### src/rtl/hangman_gfx_pkg.sv
// Shared encodings, colours and hangman part geometry for the hangman plotter.
package hangman_gfx_pkg;

  localparam int unsigned XW        = 8;
  localparam int unsigned YW        = 7;
  localparam int unsigned COLW      = 3;
  localparam int unsigned NUM_SLOTS = 5;
  localparam int unsigned PARTW     = 3;
  localparam int unsigned SCREEN_W  = 160;
  localparam int unsigned SCREEN_H  = 120;

  localparam logic [COLW-1:0] COL_LETTER = 3'b010;
  localparam logic [COLW-1:0] COL_PART   = 3'b111;
  localparam logic [COLW-1:0] COL_BG     = 3'b000;

  typedef enum logic [1:0] {
    ST_IDLE = 2'd0,
    ST_LOAD = 2'd1,
    ST_PLOT = 2'd2
  } state_e;

  typedef enum logic [1:0] {
    JOB_CLR    = 2'd0,
    JOB_LETTER = 2'd1,
    JOB_PART   = 2'd2
  } job_e;

  typedef struct packed {
    logic [XW-1:0] x0;
    logic [YW-1:0] y0;
    logic [XW-1:0] w;
    logic [YW-1:0] h;
  } rect_t;

  localparam rect_t PART_HEAD  = '{x0: 8'd70, y0: 7'd20, w: 8'd8,  h: 7'd8};
  localparam rect_t PART_BODY  = '{x0: 8'd73, y0: 7'd28, w: 8'd2,  h: 7'd20};
  localparam rect_t PART_LARM  = '{x0: 8'd63, y0: 7'd32, w: 8'd10, h: 7'd2};
  localparam rect_t PART_RARM  = '{x0: 8'd75, y0: 7'd32, w: 8'd10, h: 7'd2};
  localparam rect_t PART_LLEG  = '{x0: 8'd66, y0: 7'd48, w: 8'd7,  h: 7'd2};
  localparam rect_t PART_RLEG  = '{x0: 8'd75, y0: 7'd48, w: 8'd7,  h: 7'd2};

  // k is the 1-based part number; values outside 1..6 never reach here
  function automatic rect_t part_rect(input logic [PARTW-1:0] k);
    rect_t r;
    case (k)
      3'd1:    r = PART_HEAD;
      3'd2:    r = PART_BODY;
      3'd3:    r = PART_LARM;
      3'd4:    r = PART_RARM;
      3'd5:    r = PART_LLEG;
      3'd6:    r = PART_RLEG;
      default: r = PART_HEAD;
    endcase
    return r;
  endfunction

endpackage

### src/rtl/rect_sweeper.sv
// Raster-scans one rectangle, one pixel per cycle; x is the inner loop.
module rect_sweeper
  import hangman_gfx_pkg::*;
(
  input  logic          clk,
  input  logic          resetn,
  input  logic          start,
  input  logic [XW-1:0] x0,
  input  logic [YW-1:0] y0,
  input  logic [XW-1:0] w,
  input  logic [YW-1:0] h,
  output logic [XW-1:0] x,
  output logic [YW-1:0] y,
  output logic          active,
  output logic          last
);

  logic [XW-1:0] x_q, x_d, x0_q, x0_d, xend_q, xend_d;
  logic [YW-1:0] y_q, y_d, yend_q, yend_d;
  logic          active_q, active_d, last_q, last_d;

  // last is registered alongside x/y so it flags the pixel currently presented
  always_comb begin
    x_d      = x_q;
    y_d      = y_q;
    x0_d     = x0_q;
    xend_d   = xend_q;
    yend_d   = yend_q;
    active_d = active_q;
    if (start) begin
      x0_d     = x0;
      xend_d   = x0 + w - 8'd1;
      yend_d   = y0 + h - 7'd1;
      x_d      = x0;
      y_d      = y0;
      active_d = 1'b1;
    end else if (active_q) begin
      if (last_q) begin
        active_d = 1'b0;
      end else if (x_q == xend_q) begin
        x_d = x0_q;
        y_d = y_q + 7'd1;
      end else begin
        x_d = x_q + 8'd1;
      end
    end
    last_d = active_d && (x_d == xend_d) && (y_d == yend_d);
  end

  always_ff @(posedge clk or negedge resetn) begin
    if (!resetn) begin
      x_q      <= '0;
      y_q      <= '0;
      x0_q     <= '0;
      xend_q   <= '0;
      yend_q   <= '0;
      active_q <= 1'b0;
      last_q   <= 1'b0;
    end else begin
      x_q      <= x_d;
      y_q      <= y_d;
      x0_q     <= x0_d;
      xend_q   <= xend_d;
      yend_q   <= yend_d;
      active_q <= active_d;
      last_q   <= last_d;
    end
  end

  assign x      = x_q;
  assign y      = y_q;
  assign active = active_q;
  assign last   = last_q;

endmodule

### src/rtl/hangman_plotter.sv
// Turns newly revealed letters, new hangman parts and clear requests into
// rectangle fill jobs for the framebuffer, one pixel per cycle.
module hangman_plotter
  import hangman_gfx_pkg::*;
#(
  parameter int unsigned LETTER_X0  = 40,
  parameter int unsigned LETTER_Y   = 100,
  parameter int unsigned SLOT_PITCH = 8,
  parameter int unsigned LETTER_W   = 4,
  parameter int unsigned LETTER_H   = 6,
  parameter int unsigned MAX_PARTS  = 6
) (
  input  logic       clk,
  input  logic       resetn,
  input  logic [4:0] letter_mask,
  input  logic [5:0] wrong_count,
  input  logic       clear_req,
  output logic [7:0] x,
  output logic [6:0] y,
  output logic [2:0] colour,
  output logic       plot,
  output logic       busy,
  output logic       done
);

  state_e                 state_q, state_d;
  job_e                   job_q, job_d;
  logic [2:0]             slot_q, slot_d;
  logic [NUM_SLOTS-1:0]   drawn_q, drawn_d;
  logic [PARTW-1:0]       parts_q, parts_d;
  logic                   clr_pend_q, clr_pend_d;
  logic [COLW-1:0]        colour_q, colour_d;
  logic                   busy_q, busy_d;
  logic                   done_q, done_d;

  logic [NUM_SLOTS-1:0]   pend_letters_c;
  logic [2:0]             first_slot_c;
  logic [PARTW-1:0]       sat_parts_c;
  logic                   part_pend_c;
  logic                   sweep_start_c;
  rect_t                  rect_c;
  logic                   sw_active, sw_last;

  // Slot 0 lives in mask bit 4, so the lowest slot is the highest set bit
  always_comb begin
    pend_letters_c = letter_mask & ~drawn_q;
    first_slot_c   = '0;
    for (int b = 0; b < NUM_SLOTS; b++) begin
      if (pend_letters_c[b]) first_slot_c = 3'(NUM_SLOTS - 1 - b);
    end
    sat_parts_c = (wrong_count > 6'(MAX_PARTS)) ? PARTW'(MAX_PARTS)
                                                : wrong_count[PARTW-1:0];
    part_pend_c = (sat_parts_c > parts_q);
  end

  always_comb begin
    state_d       = state_q;
    job_d         = job_q;
    slot_d        = slot_q;
    drawn_d       = drawn_q;
    parts_d       = parts_q;
    clr_pend_d    = clr_pend_q;
    colour_d      = colour_q;
    done_d        = 1'b0;
    sweep_start_c = 1'b0;
    rect_c        = '0;

    case (state_q)
      ST_IDLE: begin
        if (clr_pend_q) begin
          job_d   = JOB_CLR;
          state_d = ST_LOAD;
        end else if (|pend_letters_c) begin
          job_d   = JOB_LETTER;
          slot_d  = first_slot_c;
          state_d = ST_LOAD;
        end else if (part_pend_c) begin
          job_d   = JOB_PART;
          state_d = ST_LOAD;
        end
      end
      ST_LOAD: begin
        sweep_start_c = 1'b1;
        state_d       = ST_PLOT;
        case (job_q)
          JOB_CLR: begin
            rect_c.w   = XW'(SCREEN_W);
            rect_c.h   = YW'(SCREEN_H);
            colour_d   = COL_BG;
            drawn_d    = '0;
            parts_d    = '0;
            clr_pend_d = 1'b0;
          end
          JOB_LETTER: begin
            rect_c.x0 = XW'(LETTER_X0 + SLOT_PITCH * 32'(slot_q));
            rect_c.y0 = YW'(LETTER_Y);
            rect_c.w  = XW'(LETTER_W);
            rect_c.h  = YW'(LETTER_H);
            colour_d  = COL_LETTER;
            drawn_d   = drawn_q | (5'b10000 >> slot_q);
          end
          default: begin
            parts_d  = parts_q + PARTW'(1);
            rect_c   = part_rect(parts_q + PARTW'(1));
            colour_d = COL_PART;
          end
        endcase
      end
      ST_PLOT: begin
        if (sw_last) begin
          state_d = ST_IDLE;
          done_d  = 1'b1;
        end
      end
      default: state_d = ST_IDLE;
    endcase

    // A request arriving during any state is remembered, never dropped
    if (clear_req) clr_pend_d = 1'b1;
    busy_d = (state_d != ST_IDLE);
  end

  always_ff @(posedge clk or negedge resetn) begin
    if (!resetn) begin
      state_q    <= ST_IDLE;
      job_q      <= JOB_CLR;
      slot_q     <= '0;
      drawn_q    <= '0;
      parts_q    <= '0;
      clr_pend_q <= 1'b0;
      colour_q   <= '0;
      busy_q     <= 1'b0;
      done_q     <= 1'b0;
    end else begin
      state_q    <= state_d;
      job_q      <= job_d;
      slot_q     <= slot_d;
      drawn_q    <= drawn_d;
      parts_q    <= parts_d;
      clr_pend_q <= clr_pend_d;
      colour_q   <= colour_d;
      busy_q     <= busy_d;
      done_q     <= done_d;
    end
  end

  rect_sweeper u_sweeper (
    .clk    (clk),
    .resetn (resetn),
    .start  (sweep_start_c),
    .x0     (rect_c.x0),
    .y0     (rect_c.y0),
    .w      (rect_c.w),
    .h      (rect_c.h),
    .x      (x),
    .y      (y),
    .active (sw_active),
    .last   (sw_last)
  );

  assign plot   = sw_active;
  assign colour = colour_q;
  assign busy   = busy_q;
  assign done   = done_q;

endmodule

### config.mk
export PLATFORM = ihp-sg13g2
export DESIGN_NAME = hangman_plotter
export DESIGN_NICKNAME = d
export VERILOG_FILES = /design/src/rtl/hangman_gfx_pkg.sv /design/src/rtl/rect_sweeper.sv /design/src/rtl/hangman_plotter.sv
export SDC_FILE = /design/constraint.sdc
export NUM_CORES = 1
export LEC_CHECK = 0
export ABC_CLOCK_PERIOD_IN_PS = 2000
export BUFFER_PORTS_ARGS = -buffer_cell sg13g2_buf_2
export CAP_MARGIN = 20
export CORE_MARGIN = 20
export CORE_UTILIZATION = 60
export CTS_CLUSTER_DIAMETER = 120
export DETAILED_ROUTE_END_ITERATION = 10
export GPL_TIMING_DRIVEN = 0
export MAX_ROUTING_LAYER = Metal4
export PLACE_DENSITY = 0.88
export SETUP_SLACK_MARGIN = 0.4
export SYNTH_ARGS = -nofsm -noshare
export SYNTH_HDL_FRONTEND = slang
export SYNTH_SLANG_ARGS = --single-unit
### constraint.sdc
create_clock -name clk -period 2 [get_ports clk]
set_input_delay 0.2 -clock clk [delete_from_list [all_inputs] [get_ports clk]]
set_output_delay 0.2 -clock clk [all_outputs]
set_load 0.02 [all_outputs]
; ---- Yosys cells after proc, flatten, opt, wreduce, memory -nomap -nowiden
; Index checks and enable logic that the tools add are counted.
[word_totals]
elab_cells = 98
output_inout_bits = 21
in_bits = 14
reg_bits = 61
[op_classes]
shifts = 1
eq_ne = 11
reduce_logical = 15
n_lt_le_gt_ge = 2
bitwise = 5
n_addsub = 8
mux = 40
[op_table]
columns = op, count
row1 = 29-bit case mux with 5 select lines, 1
row2 = 15-bit case mux with 2 select lines, 2
row3 = 8-bit two-way mux, 5
row4 = 7-bit two-way mux, 5
row5 = 30-bit two-way mux, 1
row6 = 3-bit two-way mux, 6
row7 = 8-bit equality test, 2
row8 = 2-bit two-way mux, 7
row9 = 3-bit case mux with 2 select lines, 2
row10 = 5-bit case mux with 2 select lines, 1
row11 = "3-bit equality test, second input constant", 3
row12 = 1-bit two-way mux, 9
row13 = "8-bit by 1-bit adder with 8-bit output, second input constant", 1
row14 = 8-bit adder, 1
row15 = 2-bit AND reduction, 4
row16 = 2-bit nonzero test, 4
row17 = "8-bit by 1-bit subtractor with 8-bit output, second input constant", 1
row18 = "6-bit by 6-bit adder with 7-bit output, first input constant", 1
row19 = "7-bit by 1-bit adder with 7-bit output, second input constant", 1
row20 = 7-bit adder, 1
row21 = 7-bit equality test, 1
row22 = "7-bit by 1-bit subtractor with 7-bit output, second input constant", 1
row23 = "3-bit by 2-bit equality test with 1-bit output, second input constant", 2
row24 = "6-bit by 3-bit greater-than comparator with 1-bit output, second input constant", 1
row25 = 15 further kinds, 19

; ---- Longest topological paths before layout
; Gate-level depths: netlist of the first run.
[logic_depth]
word_depth = 11
depth_mapped = 11
depth_no_buf = 8

; ---- By module
; A second synthesis of the first run with hierarchy kept.
[hier_totals]
hier_cells = 582
hier_area_um2 = 8258.8
[modules_own_cells]
columns = mod, seq_area_each_um2, cells_each, area_per_inst_um2, instances
row1 = rect_sweeper, 1959.6, 434, 6136.0, 1
row2 = hangman_plotter, 979.8, 148, 2122.8, 1

; ---- Worst setup path after synthesis of the first run
; OpenSTA, ideal clock, no wires.
[synth_path]
kind = reg-to-reg
startpoint = reg u_sweeper.x_q[0] (netlist: u_sweeper.x[0])
endpoint = reg u_sweeper.last_q (netlist: u_sweeper.last)
setup_slack_ns = 0.374
stages_incl_launch_ff = 10
t_arrival_ns = 1.490
period_less_slack_ns = 1.626
n_path_buf = 2
required_ns = 1.864
setup_time_ns = 0.136
path_cell_list = dfrbpq_1 > buf_8 > and4_1 > buf_1 > and3_1 > mux2_1 > a221oi_1 > xnor2_1 > nand4_1 > nor4_2
[synth_via]
elab_chain_cells = 8
word_cells_on_any_way = 14
cone_classes = add/sub (1) / eq/ne (3) / mux (8) / reduce/logical (2)
[synth_rtl]
columns = item, line_no
row1 = start: declaration, rect_sweeper.sv:18  ; logic [XW-1:0] x_q, x_d, x0_q, x0_d, xend_q, xend_d;
row2 = start signal: assignment, rect_sweeper.sv:52  ; x_q <= '0;
row3 = start signal: assignment, rect_sweeper.sv:60  ; x_q <= x_d;
row4 = 8-bit by 1-bit adder with 8-bit output / 8-bit equality test (equally long branches), "rect_sweeper.sv:44, rect_sweeper.sv:40"
row5 = 8-bit two-way mux, rect_sweeper.sv:40  ; end else if (x_q == xend_q) begin
row6 = 8-bit two-way mux, rect_sweeper.sv:38  ; if (last_q) begin
row7 = 8-bit two-way mux, rect_sweeper.sv:37  ; end else if (active_q) begin
row8 = 8-bit two-way mux, rect_sweeper.sv:30  ; if (start) begin
row9 = 8-bit equality test, rect_sweeper.sv:47  ; last_d = active_d && (x_d == xend_d) && (y_d == yend_d);
row10 = 1-bit logical AND, rect_sweeper.sv:47
row11 = 1-bit logical AND *, rect_sweeper.sv:47
row12 = net u_sweeper.last_d, rect_sweeper.sv:20  ; logic active_q, active_d, last_q, last_d;
row13 = end signal: assignment, rect_sweeper.sv:66  ; last_q <= last_d;
row14 = end: declaration, rect_sweeper.sv:20
; The timed path passes the listed nets; every way through them passes the cells marked *.
; A chain may end at the register's enable or synchronous reset.

; ---- Worst setup path after layout of the first run
[layout_path]
startpoint = reg u_sweeper.xend_q[6]
endpoint = reg u_sweeper.last_q (netlist: u_sweeper.last)
[layout_via]
elab_chain_cells = 8
word_cells_on_any_way = 14
cone_classes = eq/ne (3) / mux (9) / reduce/logical (2)
[layout_rtl]
columns = item, line_no
row1 = start: declaration, rect_sweeper.sv:18
row2 = start signal: assignment, rect_sweeper.sv:63  ; xend_q <= xend_d;
row3 = 8-bit equality test, rect_sweeper.sv:40
row4 = 8-bit two-way mux, rect_sweeper.sv:40
row5 = 8-bit two-way mux, rect_sweeper.sv:38
row6 = 8-bit two-way mux, rect_sweeper.sv:37
row7 = 8-bit two-way mux, rect_sweeper.sv:30
row8 = net u_sweeper.x_d[3], rect_sweeper.sv:18
row9 = 8-bit equality test, rect_sweeper.sv:47
row10 = 1-bit logical AND (2 in a row), rect_sweeper.sv:47
row11 = net u_sweeper.last_d, rect_sweeper.sv:20
; The timed path passes the listed nets, and every way through them passes these cells.

==> results by group, run 1 <==
Setup path
  • Worst r2r path cells: 10
  • WP depth: 10
  • Worst path cell trace: xnor2_1 > nand4_1 > nor2_2 > buf_8 > nand4_1 > nand4_1 > buf_2 > xor2_1 > or4_1 > nor4_2
  • Max stage delay on crit path: 0.26 ns
  • CP max stage cell: or4_1
  • Worst-path fanout max: 8
  • Critical path type: reg -> reg
  • Required @ worst endpoint: 2.20 ns
  • Delay-heaviest family, CP: simple AND/OR/NAND/NOR gates
  • Startpoint Class: flip-flop
  • Top cell by count, worst path: nand4_1
  • CP Data Arrival Time: 1.99 ns
  • Critical path capture point type: flip-flop
  • CP Buf/Inv Count: 2

Timing
  • RSZ-0062 raised after global routing: true
  • Setup_tns: 0 ns
  • Worst-Margin Slew: 0.289 ns
  • Final setup viols: 0
  • Fmax: 558 MHz
  • Fin crit period: 1.79 ns
  • Final hold slack: 0.0237 ns
  • Final setup skew: 0.00615 ns
  • Worst slew margin: 0.885
  • Final cycle utilization of the critical path: 0.895
  • Pins Over Slew Limit: 0
  • Final Hold Fails: 0
  • Max-fanout violation count: 1

Die
  • Die Area: 0.0205 mm^2
  • Die Height: 143 um
  • I/O pin count: 35
  • Die X: 143 um
  • Core footprint: 0.0101 mm^2
  • Row Count: 26
  • N_taps: 0
  • Starting Density: 0.633

Clocking
  • Clock buffer count from CTS: 17
  • Clock transition at path regs: 0.03 ns
  • Clk buf depth: 2
  • Cts hold-fix bufs: 0
  • Worst-Skew Late Latency: 0.34 ns
  • H-tree Lvls: 4
  • Num Clock Sinks: 59
  • Clock root buffer master: buf_4
  • CTS tree: built

Power and ir drop
  • Power share of the sequential group: 0.401
  • Gate power share: 0.431
  • Worst vdd ir: 6140 uV
  • Power per Cell Area: 775 mW/mm^2
  • Static Leak: 0.194 uW
  • Internal power: 4110 uW
  • Clock Power Share: 0.168
  • Psw: 2140 uW
  • Sw Share: 0.342

Routing
  • DRT Pass-1 Iters: 5
  • DR WL/cell: 28.2 um
  • Number of remaining DRC errors: 0
  • Final ANT Viol Nets: 0
  • Via count: 3819
  • DR vias/cell: 6.84
  • DR iter-0 viols: 448
  • Drt total wl: 15700 um

Final layout
  • Nets: 559
  • Post-layout util: 0.798
  • Commonest cells after routing, fill and taps aside: buf_1, buf_2, dfrbpq_1, nor2_1
  • Most common cell after layout, fill and taps aside: buf_1
  • Layout fillers: 389
  • Design Area, Final: 0.00806 mm^2
  • Post-Layout Cell Count: 558
  • Ant diodes: 0
  • Share of cells above drive strength 1: 0.213
  • Area grow syn2layout: 26.1%

Synthesis
  • Top cells by area, synth: dfrbpq_1, xnor2_1, o21ai_1, nor2_1, a21oi_1
  • Gate Count Post-Synth: 421
  • Cell Area, Synth: 0.00639 mm^2
  • Seq/Total Area, Yosys: 0.452
  • Post-Syn Nets: 435
  • Post-synth cell types: 31
  • YS warnings: 1
  • FF+latch count, synth: 59
  • Post-synth top area share: 0.452
  • Syn Area/Cell: 15.2 um^2
  • Area leader, netlist: dfrbpq_1

Global route
  • First-pass GRT wire length: 23000 um
  • Tot GR Track Use: 0.144
  • Vias in the first global route: 3511
  • Grt total ovfl: 0
  • Initial antenna violation count: 0
  • Largest net degree at the start of global routing: 17

Run status
  • Status: complete, but fails checks
  • Failing checks: max-fanout violations

Run
  • Max-Cap Viols: 0

Placed design
  • Dpl cells: 480
  • PortBufs: 34
  • Area after DPL: 0.00689 mm^2
  • RePlAce Congestion: 0.624
  • DPL Wire Length: 10600 um

Hold path
  • Tightest Hold Check Type: in -> reg
  • Hold path depth: 2
[state kept, by name (all words and copies together), names as in the netlist]
name              count
drawn_q               5
busy                  1
colour                2
u_sweeper.xend_q      8
u_sweeper.x0_q        7
u_sweeper.x           8
parts_q               3
job_q                 2
u_sweeper.yend_q      7
u_sweeper.active      1
u_sweeper.last        1
slot_q                3
done                  1
clr_pend_q            1
state_q               2
u_sweeper.y           7
[kinds of logic (layout without fill, tap and decap cells)]
family	count (synthesis)	after routing	share of synthesized area
flops	59	59	0.452
buf+inv	56	193	0.0647
xor+xnor	32	32	0.0727
mux	4	4	0.0114
compound gates	90	90	0.144
simple gates	180	180	0.255
[final timing paths]
kind,start,endpoint,slack [ns]
worst max register to register,u_sweeper.xend_q[6],u_sweeper.last,0.21
max in group asynchronous,resetn,done,1.16
worst min register to register,drawn_q[4],drawn_q[4],0.28
worst min-delay path,clear_req,clr_pend_q,0.02
min in group asynchronous,resetn,u_sweeper.x[7],0.21
worst max-delay path,u_sweeper.xend_q[6],u_sweeper.last,0.21
[stage by stage]
| step | total power, uW | setup slack, ns |
|---|---|---|
| 6_report | 6250 | 0.209 |
| 5_1_grt | 6520 | 0.176 |
| 4_1_cts | 6010 | 0.307 |
| 3_5_place_dp | 4680 | -0.104 |
| 3_3_place_gp | 4510 | 0.214 |
| 2_1_floorplan | 3990 | 0.421 |
[cells in the mapped netlist (all sizes together)]
library cell / number
dfrbpq: 59
nor2: 40
o21ai: 31
buf: 30
a21oi: 29
nand2: 28
inv: 26
xnor2: 24
nand2b: 21
a21o: 15
nand4: 15
nor2b: 15
nor3: 15
nand3: 14
a22oi: 11
and2: 8
xor2: 8
and4: 7
nor4: 6
or2: 5
a221oi: 4
mux2: 4
or4: 3
and3: 2
or3: 1
[area by class of cell]
type | count | area (um^2) | share of cell area
Sequential cell | 59 | 2910 | 0.362
Multi-Input combinational cell | 306 | 3190 | 0.396
Buffer | 30 | 343 | 0.0426
Clock buffer | 27 | 464 | 0.0576
Inverter | 26 | 142 | 0.0176
Timing Repair Buffer | 105 | 978 | 0.121
Clock inverter | 5 | 27.2 | 0.00338
[power groups by stage]
stage / sequential [uW] / clock (uW) / combinational (uW)
2_1_floorplan: 2520 / 0 / 1470
3_3_place_gp: 2480 / 0 / 2030
3_5_place_dp: 2500 / 0 / 2180
4_1_cts: 2490 / 1040 / 2470
5_1_grt: 2540 / 1110 / 2880
6_report: 2510 / 1050 / 2700
[metal layers]
| layer | GRT usage | wire [um] | vias up |
|---|---|---|---|
| Metal1 | - | - | 1757 |
| Metal2 | 0.267 | 7540 | 1749 |
| Metal3 | 0.149 | 6340 | 313 |
| Metal4 | 0.0136 | 1860 | 0 |
| Metal5 | - | 0 | - |
[what timing repair did]
| action | in CTS | in global routing |
|---|---|---|
| pin swaps | 20 | 31 |
| gates resized for setup | 46 | 25 |
| endpoints found under the setup margin | 22 | 19 |
| setup buffers | 32 | 14 |
(Power assumes the default switching activity.)
==> run 2, diff against run 1 <==
--- a/config.mk
+++ b/config.mk
@@ -5,16 +5,16 @@
 export SDC_FILE = /design/constraint.sdc
 export NUM_CORES = 1
 export LEC_CHECK = 0
-export ABC_CLOCK_PERIOD_IN_PS = 2000
+export ABC_CLOCK_PERIOD_IN_PS = 2300
 export BUFFER_PORTS_ARGS = -buffer_cell sg13g2_buf_2
 export CAP_MARGIN = 20
 export CORE_MARGIN = 20
-export CORE_UTILIZATION = 60
+export CORE_UTILIZATION = 64
 export CTS_CLUSTER_DIAMETER = 120
 export DETAILED_ROUTE_END_ITERATION = 10
 export GPL_TIMING_DRIVEN = 0
 export MAX_ROUTING_LAYER = Metal4
-export PLACE_DENSITY = 0.88
+export PLACE_DENSITY = 0.93
 export SETUP_SLACK_MARGIN = 0.4
 export SYNTH_ARGS = -nofsm -noshare
 export SYNTH_HDL_FRONTEND = slang
==> constraint.sdc (replaced) <==
create_clock -name clk -period 2.3 [get_ports clk]
set_input_delay 0.23 -clock clk [delete_from_list [all_inputs] [get_ports clk]]
set_output_delay 0.23 -clock clk [all_outputs]
set_load 0.02 [all_outputs]
==> run 2 against run 1 <==
Against the previous run: the run still ends with max-fanout violations unresolved; register-to-register slack better by 0.28 ns; total power is 20% lower; non-clock buffer count is 39 lower; worst hold slack better by 0.048 ns; critical path type unchanged.
==> results by group, run 2 (same netlist as run 1, synthesis figures left out) <==
Die
  • Core footprint: 0.00939 mm^2
  • I/O pin count: 35
  • Die Height: 140 um
  • N_taps: 0
  • Row Count: 25
  • Die X: 140 um
  • Die Area: 0.0196 mm^2
  • Starting Density: 0.681

Routing
  • Drt total wl: 13800 um
  • Number of remaining DRC errors: 0
  • DR iter-0 viols: 353
  • DRT Pass-1 Iters: 5
  • Via count: 3431
  • DR vias/cell: 6.74
  • DR WL/cell: 27.1 um
  • Final ANT Viol Nets: 0

Global route
  • Largest net degree at the start of global routing: 17
  • First-pass GRT wire length: 20900 um
  • Vias in the first global route: 3257
  • Tot GR Track Use: 0.134
  • Grt total ovfl: 0
  • Initial antenna violation count: 0

Clocking
  • H-tree Lvls: 4
  • Clock buffer count from CTS: 17
  • Clock root buffer master: buf_4
  • Cts hold-fix bufs: 0
  • Worst-Skew Late Latency: 0.33 ns
  • CTS tree: built
  • Clk buf depth: 2
  • Num Clock Sinks: 59
  • Clock transition at path regs: 0.03 ns

Final layout
  • Layout fillers: 370
  • Nets: 520
  • Most common cell after layout, fill and taps aside: dfrbpq_1
  • Area grow syn2layout: 15.9%
  • Share of cells above drive strength 1: 0.165
  • Ant diodes: 0
  • Commonest cells after routing, fill and taps aside: dfrbpq_1, buf_2, buf_1, nor2_1

Power and ir drop
  • Overall power: 5000 uW
  • Power share of the sequential group: 0.434
  • Internal power: 3330 uW
  • Sw Share: 0.334
  • Psw: 1670 uW
  • Gate power share: 0.401
  • Worst vdd ir: 4960 uV
  • Clock Power Share: 0.165
  • Static Leak: 0.178 uW
  • Power per Cell Area: 675 mW/mm^2

Run status
  • Status: complete, but fails checks
  • Failing checks: max-fanout violations

Hold path
  • Tightest Hold Check Type: in -> reg

Setup path
  • Startpoint Class: flip-flop
  • Worst-path fanout max: 7
  • Required @ worst endpoint: 2.49 ns
  • Delay-heaviest family, CP: simple AND/OR/NAND/NOR gates
  • CP Data Arrival Time: 1.99 ns
  • Critical path capture point type: flip-flop
  • CP max stage cell: or4_1
  • Critical path type: reg -> reg
  • Max stage delay on crit path: 0.24 ns
  • Worst path cell trace: nor2b_1 > buf_2 > and4_1 > buf_2 > and4_1 > xnor2_1 > o21ai_1 > xor2_1 > or4_1 > nor4_2
  • CP Buf/Inv Count: 2

Timing
  • Pins Over Slew Limit: 0
  • Final cycle utilization of the critical path: 0.786
  • Final Hold Fails: 0
  • Final setup viols: 0
  • Worst slew margin: 0.895
  • Fmax: 553 MHz
  • Fin crit period: 1.81 ns
  • Final setup skew: 0.00650 ns
  • Max-fanout violation count: 1
  • Worst-Margin Slew: 0.265 ns
  • RSZ-0062 raised after global routing: false
  • Setup_tns: 0 ns

Placed design
  • DPL Wire Length: 10400 um
  • PortBufs: 34
  • RePlAce Congestion: 0.625

Run
  • Max-Cap Viols: 0
[run 2: cell count changes in the layout (fill, tap and decap cells not counted), moves of 3 or more]
cell | before | now
buf_1 | 78 | 39
buf_8 | 26 | 18
dfrbpq_1 | 46 | 55
dfrbpq_2 | 13 | 4
nand2b_1 | 18 | 21
nand2b_2 | 3 | 0
nor2_1 | 32 | 36
nor2_2 | 8 | 4
nor4_1 | 2 | 5
nor4_2 | 4 | 1
[run 2: power groups by stage]
stage	Combinational [uW]	Sequential [uW]	Clock, uW
after floorplan	1280	2190	0
after global placement	1760	2150	0
after detailed placement	1880	2170	0
after CTS	1920	2160	832
after global routing	2150	2200	878
final	2010	2170	828
[run 2: cell type report]
cell class                 count  area [um^2]  share of cell area
multi-input combinational    306         3090               0.418
clock inverter                 5         27.2             0.00367
inverter                      26          142              0.0191
timing repair buffer          66          579              0.0781
buffer                        30          278              0.0375
sequential                    59         2900               0.391
clock buffer                  17          392              0.0529
[run 2: final timing paths]
kind,startpoint,end,slack (ns),cells after the start
min reg2reg,u_sweeper.yend_q[0],u_sweeper.yend_q[0],0.30,1
min,clear_req,clr_pend_q,0.07,2
max,u_sweeper.active,u_sweeper.last,0.49,10
max reg2reg,u_sweeper.active,u_sweeper.last,0.49,10
min in group asynchronous,resetn,u_sweeper.y[6],0.24,2
max in group asynchronous,resetn,u_sweeper.x0_q[0],1.39,4
[run 2: timing repair]
item                                    4_1_cts  5_1_grt
gates cloned                                  0        0
pin swaps                                     0       12
setup buffers                                 0        7
endpoints found under the setup margin       10       10
resized for setup                             6       16
[run 2: layer usage]
layer | routed length, um | vias up | global-route usage
Metal5 | 0 | - | -
Metal4 | 1360 | 0 | 0.00382
Metal3 | 5750 | 242 | 0.142
Metal2 | 6660 | 1523 | 0.254
Metal1 | - | 1666 | -
[run 2: stage by stage]
stage | util | area [um^2] | std cells | worst slack [ns] | hold WS, ns
after global routing | 0.789 | 7410 | 509 | 0.379 | 0.0539
final | 0.789 | 7410 | 509 | 0.492 | 0.0714
after CTS | 0.779 | 7310 | 502 | 0.415 | 0.0612
after detailed placement | 0.733 | 6880 | 480 | 0.212 | 0.283
after floorplan | - | 6390 | 421 | 0.674 | 0.259
after global placement | 0.713 | 6700 | 455 | 0.530 | 0.277
==> run 3, diff against run 2 <==
--- a/config.mk
+++ b/config.mk
@@ -5,16 +5,16 @@
 export SDC_FILE = /design/constraint.sdc
 export NUM_CORES = 1
 export LEC_CHECK = 0
-export ABC_CLOCK_PERIOD_IN_PS = 2300
+export ABC_CLOCK_PERIOD_IN_PS = 1700
 export BUFFER_PORTS_ARGS = -buffer_cell sg13g2_buf_2
 export CAP_MARGIN = 20
 export CORE_MARGIN = 20
-export CORE_UTILIZATION = 64
+export CORE_UTILIZATION = 60
 export CTS_CLUSTER_DIAMETER = 120
 export DETAILED_ROUTE_END_ITERATION = 10
 export GPL_TIMING_DRIVEN = 0
 export MAX_ROUTING_LAYER = Metal4
-export PLACE_DENSITY = 0.93
+export PLACE_DENSITY = 0.88
 export SETUP_SLACK_MARGIN = 0.4
 export SYNTH_ARGS = -nofsm -noshare
 export SYNTH_HDL_FRONTEND = slang
==> constraint.sdc (replaced) <==
create_clock -name clk -period 1.7 [get_ports clk]
set_input_delay 0.17 -clock clk [delete_from_list [all_inputs] [get_ports clk]]
set_output_delay 0.17 -clock clk [all_outputs]
set_load 0.02 [all_outputs]
==> run 3 against run 2 <==
Against the previous run: cell count rose by 19%; sequential share of layout area fell by 6.3 points; highest routed layer unchanged; setup slack got worse by 0.86 ns; wire length rose by 56%; register-to-register slack got worse by 0.86 ns; first-iteration DRC count rose by 92%; the flow finishes with violations (max-fanout violations, negative setup slack); total power rose by 67%; clock skew rose by 0.0034 ns; global-route usage rose by 2.7 points; clock power rose by 56%; combinational power rose by 100%.
==> results by group, run 3 (same netlist as run 1, synthesis figures left out) <==
Run status
  • Status: complete, but fails checks
  • Failing checks: max-fanout violations, negative setup slack

Routing
  • Wl on Metal2: 9140 um
  • DR vias/cell: 7.59
  • Drt total wl: 21500 um
  • DR WL/cell: 35.5 um
  • Final ANT Viol Nets: 0
  • DR WL Metal3: 8140 um
  • Number of remaining DRC errors: 0
  • Via count: 4583
  • DR iter-0 viols: 678
  • Metal4 wire length: 4180 um
  • DRT Pass-1 Iters: 5

Power and ir drop
  • Clock Power Share: 0.154
  • Static Leak: 0.171 uW
  • Power per Cell Area: 943 mW/mm^2
  • Gate power share: 0.488
  • Overall power: 8380 uW
  • Internal power: 5320 uW
  • Worst vdd ir: 10800 uV
  • Sw Share: 0.365
  • Power share of the sequential group: 0.358
  • Psw: 3060 uW

Final layout
  • Share of cells above drive strength 1: 0.250
  • Commonest cells after routing, fill and taps aside: buf_1, buf_2, dfrbpq_1, buf_8
  • Design Area, Final: 0.00889 mm^2
  • Ant diodes: 0
  • Most common cell after layout, fill and taps aside: buf_1
  • Nets: 605
  • Area grow syn2layout: 39.1%
  • Register area: 0.00292 mm^2
  • Multi-input gate area: 0.00324 mm^2
  • Layout fillers: 284

Die
  • Die X: 143 um
  • Starting Density: 0.633
  • Die Area: 0.0205 mm^2
  • N_taps: 0
  • I/O pin count: 35
  • Core footprint: 0.0101 mm^2
  • Die Height: 143 um
  • Row Count: 26

Timing
  • Worst slew margin: 0.870
  • Worst-Margin Slew: 0.326 ns
  • Final Hold Fails: 0
  • Fin worst setup slack: -0.366 ns
  • Fmax: 484 MHz
  • Final setup viols: 3
  • Pins Over Slew Limit: 0
  • Fin crit period: 2.07 ns
  • Setup_tns: -0.968 ns
  • Final cycle utilization of the critical path: 1.22
  • Max-fanout violation count: 1
  • RSZ-0062 raised after global routing: true
  • Final setup skew: 0.00994 ns

Placed design
  • Area after DPL: 0.00691 mm^2
  • RePlAce Congestion: 0.631
  • DPL Wire Length: 10300 um
  • PortBufs: 34

Run
  • Max-Cap Viols: 0

Setup path
  • Critical path type: reg -> reg
  • Required @ worst endpoint: 1.92 ns
  • Critical path capture point type: flip-flop
  • Worst-path fanout max: 2
  • Startpoint Class: flip-flop
  • CP Data Arrival Time: 2.29 ns

Global route
  • Tot GR Track Use: 0.161
  • Grt total ovfl: 0
  • First-pass GRT wire length: 25900 um
  • Vias in the first global route: 3670
  • Largest net degree at the start of global routing: 17
  • Initial antenna violation count: 0

Clocking
  • H-tree Lvls: 4
  • Worst-Skew Late Latency: 0.34 ns
  • Clock buffer count from CTS: 17
  • CTS tree: built
  • Clock transition at path regs: 0.03 ns
  • Clk buf depth: 2
  • Num Clock Sinks: 59
  • Clock root buffer master: buf_4

Hold path
  • Tightest Hold Check Type: in -> reg
-- run 3: cell count changes in the layout (fill, tap and decap cells not counted), moves of 5 or more --
cell	change
a21oi_1	-5
a21oi_2	+5
buf_1	+65
buf_16	+9
buf_8	+16
dfrbpq_1	-10
dfrbpq_2	+10
nor2_1	-8
nor2_2	+8
-- run 3: path summary, 6_finish.rpt --
path | from | endpoint | slack [ns] | cells after the start
max | u_sweeper.x[4] | u_sweeper.x[5] | -0.37 | 19
min | letter_mask[3] | slot_q[0] | 0.20 | 5
max reg2reg | u_sweeper.x[4] | u_sweeper.x[5] | -0.37 | 19
min reg2reg | drawn_q[3] | drawn_q[3] | 0.30 | 2
max in group asynchronous | resetn | u_sweeper.yend_q[3] | 0.74 | 4
min in group asynchronous | resetn | u_sweeper.y[6] | 0.22 | 2
-- run 3: timing repair --
item | in CTS | in global routing
pin swaps | 32 | 41
hold buffers | 1 | 0
endpoints found under the setup margin | 47 | 36
gates cloned | 0 | 0
hold endpoints to repair | 1 | 0
resized for setup | 72 | 44
setup buffers | 47 | 44
-- run 3: critical path: stages (launching register included) --
cell      delay [ns]
dfrbpq_2        0.19
buf_8           0.07
xnor2_1         0.11
nand4_1         0.20
buf_1           0.11
buf_1           0.08
buf_1           0.07
buf_1           0.07
buf_1           0.07
buf_2           0.08
nor4_2          0.14
o21ai_1         0.12
and3_1          0.14
buf_1           0.08
buf_1           0.07
buf_1           0.07
buf_1           0.06
buf_1           0.07
buf_1           0.06
buf_2           0.07
-- run 3: final cells by class --
class                      instances  area share
multi-input combinational        306       0.365
sequential                        59       0.328
timing repair buffer             151       0.174
buffer                            30      0.0621
clock buffer                      27      0.0523
inverter                          26      0.0159
clock inverter                     5     0.00306
-- run 3: layer usage --
layer / vias to the layer above / global-route usage / share of wire
Metal1: 1845 / - / -
Metal2: 2175 / 0.304 / 0.43
Metal3: 563 / 0.162 / 0.38
Metal4: 0 / 0.0187 / 0.19
Metal5: - / - / 0
-- run 3: power by group through the flow --
stage | clock network (uW) | logic, uW | registers, uW
floorplan | 0 | 1740 | 2970
global placement | 0 | 2400 | 2930
detailed placement | 0 | 2550 | 2950
CTS | 1220 | 3310 | 2940
global route | 1350 | 4250 | 3020
finish | 1290 | 4090 | 3000
-- run 3: per-stage QoR --
stage               hold slack [ns]  utilization  worst slack [ns]  instances
finish                        0.201        0.880            -0.366        604
CTS                           0.173        0.821           -0.0518        560
floorplan                     0.259            -             0.149        421
global placement              0.278        0.667           -0.0696        455
detailed placement            0.282        0.685            -0.425        480
global route                  0.202        0.880            -0.410        604
